[src/rtl/divisor_pkg.sv]
// Shared types for the sequential restoring divider.
package divisor_pkg;

  typedef enum logic [1:0] {
    IDLE = 2'd0,
    CALC = 2'd1,
    FIN  = 2'd2
  } estado_t;

endpackage

[src/rtl/divisor_paso.sv]
// One restoring-division iteration: shift {R,Q} left, subtract D if it fits.
module divisor_paso #(
  parameter int tamanyo = 32
) (
  input  logic [tamanyo-1:0] r_i,
  input  logic [tamanyo-1:0] q_i,
  input  logic [tamanyo-1:0] d_i,
  output logic [tamanyo-1:0] r_o,
  output logic [tamanyo-1:0] q_o
);

  logic [tamanyo:0] desp;
  logic             cabe;

  // The extra top bit matters only when D == 0 lets R grow past the usual R < D bound.
  always_comb begin
    desp = {r_i, q_i[tamanyo-1]};
    cabe = (desp >= {1'b0, d_i});
    if (cabe) begin
      r_o = desp[tamanyo-1:0] - d_i;
      q_o = {q_i[tamanyo-2:0], 1'b1};
    end else begin
      r_o = desp[tamanyo-1:0];
      q_o = {q_i[tamanyo-2:0], 1'b0};
    end
  end

endmodule

[src/rtl/divisor_algoritmico.sv]
// Sequential signed divider: one quotient bit per clock, quotient truncates toward zero,
// remainder follows the sign of the dividend.
module divisor_algoritmico
  import divisor_pkg::*;
#(
  parameter int tamanyo = 32
) (
  input  logic                      CLK,
  input  logic                      RSTa,
  input  logic                      Start,
  input  logic signed [tamanyo-1:0] Num,
  input  logic signed [tamanyo-1:0] Den,
  output logic                      Done,
  output logic signed [tamanyo-1:0] Coc,
  output logic signed [tamanyo-1:0] Res
);

  localparam int CNT_W = $clog2(tamanyo) + 1;

  estado_t                   estado_q;
  logic [CNT_W-1:0]          cnt_q;
  logic                      snum_q;
  logic                      scoc_q;
  logic                      done_q;
  logic signed [tamanyo-1:0] coc_q;
  logic signed [tamanyo-1:0] res_q;
  logic [tamanyo-1:0]        r_q;
  logic [tamanyo-1:0]        q_q;
  logic [tamanyo-1:0]        d_q;
  logic [tamanyo-1:0]        r_d;
  logic [tamanyo-1:0]        q_d;

  // Unsigned magnitude; -2^(tamanyo-1) maps to 2^(tamanyo-1) without overflow.
  function automatic logic [tamanyo-1:0] magnitud(input logic signed [tamanyo-1:0] v);
    return v[tamanyo-1] ? (~$unsigned(v) + 1'b1) : $unsigned(v);
  endfunction

  function automatic logic signed [tamanyo-1:0] con_signo(input logic [tamanyo-1:0] v,
                                                          input logic s);
    return $signed(s ? (~v + 1'b1) : v);
  endfunction

  divisor_paso #(
    .tamanyo(tamanyo)
  ) u_paso (
    .r_i(r_q),
    .q_i(q_q),
    .d_i(d_q),
    .r_o(r_d),
    .q_o(q_d)
  );

  // Operand datapath: loaded on the accepting edge, iterated during CALC.
  always_ff @(posedge CLK) begin
    if (estado_q == IDLE && Start) begin
      r_q <= '0;
      q_q <= magnitud(Num);
      d_q <= magnitud(Den);
    end else if (estado_q == CALC) begin
      r_q <= r_d;
      q_q <= q_d;
    end
  end

  always_ff @(posedge CLK or posedge RSTa) begin
    if (RSTa) begin
      estado_q <= IDLE;
      cnt_q    <= '0;
      snum_q   <= 1'b0;
      scoc_q   <= 1'b0;
      done_q   <= 1'b0;
      coc_q    <= '0;
      res_q    <= '0;
    end else begin
      done_q <= 1'b0;
      case (estado_q)
        IDLE: begin
          if (Start) begin
            snum_q   <= Num[tamanyo-1];
            scoc_q   <= Num[tamanyo-1] ^ Den[tamanyo-1];
            cnt_q    <= CNT_W'(tamanyo);
            estado_q <= CALC;
          end
        end
        CALC: begin
          cnt_q <= cnt_q - 1'b1;
          if (cnt_q == CNT_W'(1)) begin
            estado_q <= FIN;
          end
        end
        FIN: begin
          coc_q    <= con_signo(q_q, scoc_q);
          res_q    <= con_signo(r_q, snum_q);
          done_q   <= 1'b1;
          estado_q <= IDLE;
        end
        default: estado_q <= IDLE;
      endcase
    end
  end

  assign Done = done_q;
  assign Coc  = coc_q;
  assign Res  = res_q;

endmodule

[config.mk]
export PLATFORM = ihp-sg13g2
export DESIGN_NAME = divisor_algoritmico
export DESIGN_NICKNAME = d
export VERILOG_FILES = /design/src/rtl/divisor_pkg.sv /design/src/rtl/divisor_paso.sv /design/src/rtl/divisor_algoritmico.sv
export SDC_FILE = /design/constraint.sdc
export NUM_CORES = 1
export LEC_CHECK = 0
export ABC_AREA = 1
export BUFFER_PORTS_ARGS = -buffer_cell sg13g2_buf_2
export CAP_MARGIN = 20
export CORE_AREA = 20 20 189 360
export DETAILED_ROUTE_END_ITERATION = 8
export DIE_AREA = 0 0 209 380
export PLACE_DENSITY = 0.49
export SLEW_MARGIN = 20
export SYNTH_ARGS = -nofsm -noshare
export SYNTH_HDL_FRONTEND = slang
export SYNTH_SLANG_ARGS = --single-unit
[constraint.sdc]
create_clock -name CLK -period 4.95 [get_ports CLK]
set_input_delay 1.485 -clock CLK [delete_from_list [all_inputs] [get_ports CLK]]
set_output_delay 1.485 -clock CLK [all_outputs]
set_load 0.01 [all_outputs]
==> flow_summary.toml, run 1 <==
[die]
floorplan.rows = 89
die_width_um = 209
die_y_um = 380
num_io_pins = 132
initial_utilization_pct = 34.8
die-area_um2 = 79400
core-area_um2 = 56700
taps = 0

[min_path]
worstHoldStart = "Res[13]$_DFFE_PP0P_"
holdPathStages = 2
holdPathEnd = "Res[13]$_DFFE_PP0P_"
hp-class = "reg2reg"

[setup_path]
crit_type = "in2reg"
cp.required_ps = 5110
arrival_ps = 4360
reg2reg_to = "r_q[7]$_SDFFE_PP0P_"
worst_setup_path_end_kind = "register"
cp-start-kind = "input port"
slowest_delay_ps = 200
r2r_slack_ps = 1320
rr_worst_depth = 37
r2r_start = "q_q[31]$_DFFE_PP_"
cp_max_fo = 3
cpMaxStageDelayCell = "or2_2"
crit_top_cell = "nor2_2"

[finish]
drive_above_1_share_pct = 17.4
areaGrowthSynthToFinish_pct = 20.2
final_common_cell = "nor2_1"
layout_common_cells = "nor2_1, nand2_1, dfrbpq_1"
fin_nets = 1756
final_cells = 1698
diodes = 0

[placement]
placed_cells = 1638
post-place-ws_ps = 432
gp_congestion = 0.534
numPortBuffers = 131
hpwl_um = 33300

[power]
irDropWorstVdd_mv = 4.52
cellPowerDensity_nw_per_um2 = 338
p_leak_nw = 2190

[cts]
cts.repair.resized = 0
cts-buffers-inserted = 49
cts_max_level = 5
cts_sinks = 171
clk_latency_ps = 300
root_buffer = "buf_16"
ctsHoldBuffers = 0
clockBufferDepth = 3
cts_setup_buffers = 0
cts_tree = "built"
path_clk_slew_ps = 20

[detailed_routing]
metal3WireLength_um = 16900
vias = 9273
vias_per_cell = 5.46
wl_metal4_um = 1100
dr.pass1.iters = 4
totalWireLength_um = 41500
wl_metal2_um = 23400
routedWlPerCell_um = 24.4
drc_errors = 0
drt-initial-drc-count = 441
antenna_left = 0

[global_route]
antenna_found_initial = 0
grt_first_pass_wirelength_um = 64600
grtUsagemetal4_pct = 0
top_usage_layer = "Metal2"
grt_pass1_vias = 9542
grt_start_max_net_pins = 17
metal3_usage_pct = 10.5
overflow = 0
grt_use_metal2_pct = 19.2
grt_use_total_pct = 7.16

[flow_run]
maxCapViolCount = 0

[sta]
drv_fanout = 1
hold_viol_final = 0
maxSlewViolCount = 0
setup_ws_ps = 757
fmax_mhz = 238
setup_tns_ps = 0
max_slew_margin_pct = 84.6
worst_pin_slew_ps = 387
period_minus_slack_ps = 4190
timing.hold.ws_ps = 298
setup_viol = 0
grt_setup_unrepaired = "false"
min_period_over_period_pct = 84.7
fin_worst_skew_ps = 13.8

[synthesis]
synth_cells = 1397
synth_warnings = 1
seq_area_frac_synth_pct = 42.5
synth.ff_latch_count = 171
synth_area_um2 = 19700
synth_ff_type = "dfrbpq_1"
synth_cell_type_count = 35
avgSynthCellArea_um2 = 14.1

[status]
violations = "max-fanout violations"
status = "finished with violations"
-- per-layer routing --
metal   share of wire, %  vias to the layer above
Metal5            0.0048                        -
Metal3                41                       96
Metal1                 -                     5099
Metal2                56                     4076
Metal4               2.6                        2
-- worst max path at each step --
stage | startpoint | end | slack (ps) | depth (start not counted)
after floorplan | Den[0] | d_q[30]$_DFFE_PP_ | 950 | 43
after global placement | Den[0] | d_q[30]$_DFFE_PP_ | 440 | 44
after detailed placement | Den[0] | d_q[30]$_DFFE_PP_ | 430 | 44
after CTS | Den[0] | d_q[30]$_DFFE_PP_ | 750 | 44
after global routing | Den[0] | d_q[30]$_DFFE_PP_ | 410 | 44
final | Den[0] | d_q[30]$_DFFE_PP_ | 760 | 44
-- critical path: cells and delay by family --
family / cells / cell delay [ps]
compound gates: 1 / 80
xor+xnor: 1 / 100
buf+inv: 14 / 550
simple gates: 28 / 2100
-- report_power, final --
part,switching (mW),internal (mW)
Clock,0.557,1.44
Sequential,0.383,2.85
Combinational,1.60,1.18
Total,2.54,5.47
-- flip-flops by register name (all words and copies together) (netlist names) --
name / flops
scoc_q: 1
d_q: 32
Res: 32
estado_q: 2
r_q: 32
cnt_q: 6
Done: 1
q_q: 32
Coc: 32
snum_q: 1
-- kinds of logic after synthesis --
group / share of synthesized area [%]
and+or+nand+nor: 27.8
DFF: 42.5
xor gates and xnor gates: 10.9
other: 0.0368
buffers and inverters: 7.51
AOI/OAI and AO/OA: 11.3
-- cell type report --
type                    count  area, um2
multi-input cells        1036       9860
inverters                 115        655
clock inverters            11       59.9
clock buffers              49       2220
fillers                  3597      33000
tie cells                  96        697
repair buffers            220       1830
flip-flops and latches    171       8380
-- cell usage after synthesis, types with 38 or more instances --
cell type / instances / area (um2)
nor2_2: 42 / 457
nor2_1: 204 / 1480
nand2_2: 39 / 425
dfrbpq_1: 171 / 8380
a21oi_1: 136 / 1230
xor2_1: 38 / 552
nand2_1: 196 / 1420
inv_1: 103 / 561
nand3_1: 92 / 835
a22oi_1: 40 / 434
o21ai_1: 55 / 499
xnor2_1: 110 / 1600
buf_1: 41 / 298
-- stage by stage --
step | area (um2) | utilization, % | total power, mW
5_1_grt | 23700 | 41.8 | 8.58
2_1_floorplan | 20400 | - | 5.32
6_report | 23700 | 41.8 | 8.02
3_5_place_dp | 21400 | 37.8 | 6.08
4_1_cts | 23700 | 41.8 | 8.10
3_3_place_gp | 21400 | 37.8 | 6.05
Note: power is estimated with default switching activity, not from simulation.
==> inputs of run 2 (changes only) <==
--- a/config.mk
+++ b/config.mk
@@ -5,12 +5,12 @@
 export SDC_FILE = /design/constraint.sdc
 export NUM_CORES = 1
 export LEC_CHECK = 0
-export ABC_AREA = 1
+export ABC_AREA = 0
 export BUFFER_PORTS_ARGS = -buffer_cell sg13g2_buf_2
 export CAP_MARGIN = 20
-export CORE_AREA = 20 20 189 360
+export CORE_AREA = 20 20 190 361
 export DETAILED_ROUTE_END_ITERATION = 8
-export DIE_AREA = 0 0 209 380
+export DIE_AREA = 0 0 210 381
 export PLACE_DENSITY = 0.49
 export SLEW_MARGIN = 20
 export SYNTH_ARGS = -nofsm -noshare
==> constraint.sdc (replaced) <==
create_clock -name CLK -period 3.9 [get_ports CLK]
set_input_delay 1.17 -clock CLK [delete_from_list [all_inputs] [get_ports CLK]]
set_output_delay 1.17 -clock CLK [all_outputs]
set_load 0.01 [all_outputs]
==> run 2 against run 1 <==
- flip-flop and latch count did not move
- design area rose by 0.26%
- clock power rose by 27%
- worst hold slack got worse by 21 ps
- first-iteration DRC count fell by 13%
- critical path depth fell by 31
- sequential power rose by 22%
- power rose by 21%
- highest routed layer is now Metal4
- the flow still finishes with violations (max-fanout violations)
==> flow_summary.toml, run 2 <==
[sta]
fmax_mhz = 305
drv_fanout = 1
maxSlewViolCount = 0
setup_tns_ps = 0
min_period_over_period_pct = 84.0
worst_pin_slew_ps = 697
max_slew_margin_pct = 72.2
hold_viol_final = 0
period_minus_slack_ps = 3280
grt_setup_unrepaired = "false"
fin_worst_skew_ps = 9.36
timing.hold.ws_ps = 277
setup_viol = 0

[min_path]
holdPathStages = 2
hp-class = "reg2reg"

[setup_path]
cp.required_ps = 4070
crit_top_cell = "or3_1"
slowest_delay_ps = 280
cpMaxStageDelayCell = "or4_1"
arrival_ps = 3440
crit_chain = "buf_2, or4_1, nor4_2, nand3b_1, or3_1, or4_1, nor2_2, nand2_2, or3_1, or3_1, o21ai_1, xor2_1, o21ai_1"
crit_type = "in2reg"
worst_setup_path_end_kind = "register"
rr_worst_depth = 15
cp_max_fo = 5
cp-start-kind = "input port"

[cts]
cts-buffers-inserted = 49
root_buffer = "buf_16"
cts_sinks = 171
cts_setup_buffers = 0
cts.repair.resized = 0
clk_latency_ps = 300
cts_tree = "built"
cts_max_level = 5
ctsHoldBuffers = 0
clockBufferDepth = 3
path_clk_slew_ps = 20

[power]
p_leak_nw = 2200
finalPower_mw = 9.73
cellPowerDensity_nw_per_um2 = 409
irDropWorstVdd_mv = 9.13

[synthesis]
seq_area_frac_synth_pct = 42.2
synth_most_common_cell = "o21ai_1"
synth_cell_type_count = 33
synth.cells.most_frequent = "o21ai_1, nand2_1, dfrbpq_1"
synth_cells = 1361
synth_top_area_share_pct = 42.2
synth_area_um2 = 19800
avgSynthCellArea_um2 = 14.6
synth_ff_type = "dfrbpq_1"
synthTopCellsByArea = "dfrbpq_1, o21ai_1, nand2_1"
synth.largest_area_cell = "dfrbpq_1"
synth_warnings = 1
synth.ff_latch_count = 171

[detailed_routing]
routedWlPerCell_um = 25.9
dr.pass1.iters = 4
drc_errors = 0
drt-initial-drc-count = 383
totalWireLength_um = 42300
vias = 9367
vias_per_cell = 5.74
antenna_left = 0

[status]
status = "finished with violations"
violations = "max-fanout violations"

[placement]
gp_congestion = 0.536
numPortBuffers = 131
hpwl_um = 34000

[finish]
diodes = 0
fin_nets = 1689
final_common_cell = "o21ai_1"
final_util_pct = 41.7
areaGrowthSynthToFinish_pct = 19.8
fillCellCount = 3618
layout_common_cells = "o21ai_1, nand2_1, dfrbpq_1"
drive_above_1_share_pct = 12.0

[global_route]
grt_first_pass_wirelength_um = 64600
grt_use_total_pct = 7.09
overflow = 0
grt_pass1_vias = 9252
grt_start_max_net_pins = 17
antenna_found_initial = 0

[die]
initial_utilization_pct = 34.8
taps = 0
die-area_um2 = 80000
floorplan.rows = 89
num_io_pins = 132
die_y_um = 381
core-area_um2 = 57000
die_width_um = 210

[flow_run]
maxCapViolCount = 0
-- run 2: routing by layer --
layer	wire [um]	GRT usage, %	vias up
Metal1	-	-	5122
Metal2	24600	19.3	4106
Metal3	17000	10.1	139
Metal4	648	0.0112	0
Metal5	0	0	-
-- run 2: cell type report --
type,instances,area [um2],share of cell area (%)
flip-flops and latches,171,8380,35.2
inverters,46,250,1.05
clock inverters,11,59.9,0.252
clock buffers,49,2220,9.35
repair buffers,231,1920,8.06
multi-input cells,1027,10200,43.1
tie cells,96,697,2.93
-- run 2: critical path: cells and delay by family --
kind            cells  cell delay [ps]
buf+inv             1               70
xor+xnor            1              130
compound gates      2              180
simple gates        9             1880
-- run 2: power by group --
group	internal, mW	switching (mW)
Clock	1.83	0.697
Combinational	1.47	1.77
Sequential	3.44	0.519
-- run 2: stage by stage --
stage,cells,worst slack [ps],cell area (um2)
after floorplan,1456,739,20500
after global placement,1571,325,21500
after detailed placement,1571,305,21500
after CTS,1631,643,23800
after global routing,1631,434,23800
final,1631,625,23800
-- run 2: kinds of logic (layout without fill, tap and decap cells) --
logic type	after synthesis	count (layout)	share of synthesized area, %
other	1	96	0.0366
DFF	171	171	42.2
buffers and inverters	162	337	6.11
AOI/OAI and AO/OA	328	328	15.7
xor gates and xnor gates	169	169	12.4
and+or+nand+nor	526	526	23.2
muxes	4	4	0.366
-- run 2: final timing paths --
check | startpoint | endpoint | slack [ps]
max | Num[0] | q_q[30]$_DFFE_PP_ | 620
min | Coc[7]$_DFFE_PP0P_ | Coc[7]$_DFFE_PP0P_ | 280
max reg2reg | r_q[3]$_SDFFE_PP0P_ | r_q[3]$_SDFFE_PP0P_ | 840
min reg2reg | Coc[7]$_DFFE_PP0P_ | Coc[7]$_DFFE_PP0P_ | 280
max in group asynchronous | RSTa | Res[27]$_DFFE_PP0P_ | 1900
min in group asynchronous | RSTa | Done$_DFF_PP0_ | 1260
==> inputs of run 3 (changes only) <==
--- a/config.mk
+++ b/config.mk
@@ -5,12 +5,12 @@
 export SDC_FILE = /design/constraint.sdc
 export NUM_CORES = 1
 export LEC_CHECK = 0
-export ABC_AREA = 0
+export ABC_AREA = 1
 export BUFFER_PORTS_ARGS = -buffer_cell sg13g2_buf_2
 export CAP_MARGIN = 20
-export CORE_AREA = 20 20 190 361
+export CORE_AREA = 20 20 189 360
 export DETAILED_ROUTE_END_ITERATION = 8
-export DIE_AREA = 0 0 210 381
+export DIE_AREA = 0 0 209 380
 export PLACE_DENSITY = 0.49
 export SLEW_MARGIN = 20
 export SYNTH_ARGS = -nofsm -noshare
==> constraint.sdc (replaced) <==
create_clock -name CLK -period 3.26 [get_ports CLK]
set_input_delay 0.978 -clock CLK [delete_from_list [all_inputs] [get_ports CLK]]
set_output_delay 0.978 -clock CLK [all_outputs]
set_load 0.01 [all_outputs]
==> run 3 against run 2 <==
- the run ends with max-fanout violations, negative setup slack unresolved
- sequential power grew 24%
- combinational power grew 48%
- routed wire length grew 8.1%
- worst hold slack gained 19 ps
- die area shrank 0.74%
- power grew 31%
- clock power grew 20%
- setup slack lost 1300 ps
- sequential share of layout area shrank 3.3 points
- count of clock-buffer cells in the layout is the same
- via count grew 8.7%
- cell count grew 19%
- largest cell class unchanged
- largest power group unchanged
==> flow_summary.toml, run 3 (synthesis gave the netlist of run 1 again) <==
[detailed_routing]
wl_metal4_um = 1220
wl_metal2_um = 26600
dr.pass1.iters = 4
routedWlPerCell_um = 23.6
vias = 10200
topRoutingLayerUsed = "Metal4"
metal3WireLength_um = 17800
antenna_left = 0
vias_per_cell = 5.27
drc_errors = 0
drt-initial-drc-count = 399
totalWireLength_um = 45700

[setup_path]
cp.required_ps = 3420
rr_worst_depth = 29
cp-start-kind = "input port"
crit_family = "buffers and inverters"
worst_setup_path_end_kind = "register"
cp_num_buf_inv = 42
r2r_slack_ps = 160
slowest_delay_ps = 100
crit_type = "in2reg"
crit_top_cell = "buf_1"
reg2reg_to = "Coc[30]$_DFFE_PP0P_"
cpMaxStageDelayCell = "nor3_2"
arrival_ps = 4070
cp_max_fo = 2
r2r_start = "q_q[2]$_DFFE_PP_"

[sta]
drv_fanout = 1
fmax_mhz = 256
grt_setup_unrepaired = "true"
maxSlewViolCount = 0
hold_viol_final = 0
setup_tns_ps = -4830
worst_pin_slew_ps = 435
timing.hold.ws_ps = 297
period_minus_slack_ps = 3910
min_period_over_period_pct = 120
max_slew_margin_pct = 82.7
fin_worst_skew_ps = 7.73
setup_viol = 18
setup_ws_ps = -649

[global_route]
overflow = 0
grt_start_max_net_pins = 17
grt_use_total_pct = 7.84
antenna_found_initial = 0
grt_pass1_vias = 10600
grt_first_pass_wirelength_um = 71000

[placement]
placed_cells = 1717
gp_congestion = 0.529
hpwl_um = 34300
numPortBuffers = 131
post-place-ws_ps = -734

[min_path]
hp-class = "reg2reg"
holdPathStages = 2
holdPathEnd = "Res[15]$_DFFE_PP0P_"
worstHoldStart = "Res[15]$_DFFE_PP0P_"

[power]
irDropWorstVdd_mv = 6.21
cellPowerDensity_nw_per_um2 = 487
p_leak_nw = 2050

[finish]
drive_above_1_share_pct = 21.3
fillCellCount = 3511
final_cells = 1933
areaGrowthSynthToFinish_pct = 33.1
fin_nets = 1991
layout_common_cells = "buf_1, nor2_1, dfrbpq_1"
final_util_pct = 46.3
diodes = 0
final_common_cell = "buf_1"

[cts]
cts_tree = "built"
root_buffer = "buf_16"
cts-buffers-inserted = 49
cts_sinks = 171
clk_latency_ps = 290
path_clk_slew_ps = 20
ctsHoldBuffers = 0
cts_max_level = 5
clockBufferDepth = 3

[die]
num_io_pins = 132
taps = 0
die-area_um2 = 79400
die_y_um = 380
core-area_um2 = 56700
floorplan.rows = 89
initial_utilization_pct = 34.8
die_width_um = 209

[status]
status = "finished with violations"
violations = "max-fanout violations, negative setup slack"

[flow_run]
maxCapViolCount = 0
## run 3: report_power, final
part | internal, mW | switching [mW]
clock network | 2.19 | 0.850
registers | 4.34 | 0.577
logic | 2.17 | 2.65
## run 3: worst reg2reg max path: cells and delay by family (launching register included)
kind / cells / stage delay, ps
buffers and inverters: 2 / 140
and+or+nand+nor: 22 / 2200
DFF: 1 / 200
xor gates and xnor gates: 1 / 80
AOI/OAI and AO/OA: 4 / 370
## run 3: worst max-delay path by stage
| stage | cells past startpoint | start | slack (ps) | to |
|---|---|---|---|---|
| finish | 45 | Den[1] | -650 | d_q[1]$_DFFE_PP_ |
| detailed placement | 44 | Den[0] | -730 | d_q[30]$_DFFE_PP_ |
| floorplan | 43 | Den[0] | -240 | d_q[30]$_DFFE_PP_ |
| global placement | 44 | Den[0] | -730 | d_q[30]$_DFFE_PP_ |
| global route | 45 | Den[2] | -770 | d_q[30]$_DFFE_PP_ |
| CTS | 44 | Den[0] | -330 | d_q[30]$_DFFE_PP_ |
## run 3: what timing repair did
item | 4_1_cts | 5_1_grt
endpoints found under the hold margin | 0 | 0
gates resized for setup | 28 | 84
gates cloned | 0 | 0
endpoints found under the setup margin | 13 | 63
pin swaps | 8 | 64
setup buffers | 167 | 65
## run 3: layer usage
metal / up-vias / GRT usage (%)
Metal4: 0 / 0.325
Metal3: 165 / 10.8
Metal1: 5573 / -
Metal2: 4444 / 21.6
Metal5: - / 0
## run 3: final cells by class
type	count	area (um2)	area share (%)
sequential	171	8390	32.0
tie	96	697	2.65
multi-input combinational	1036	10100	38.4
clock buffer	49	2220	8.47
clock inverter	11	59.9	0.228
inverter	115	755	2.88
timing repair buffer	455	4050	15.4
## run 3: per-stage QoR
stage | area [um2] | power (mW)
global route | 26300 | 13.6
finish | 26300 | 12.8
CTS | 25900 | 12.5
detailed placement | 22200 | 9.43
global placement | 22200 | 9.38
floorplan | 20500 | 8.09
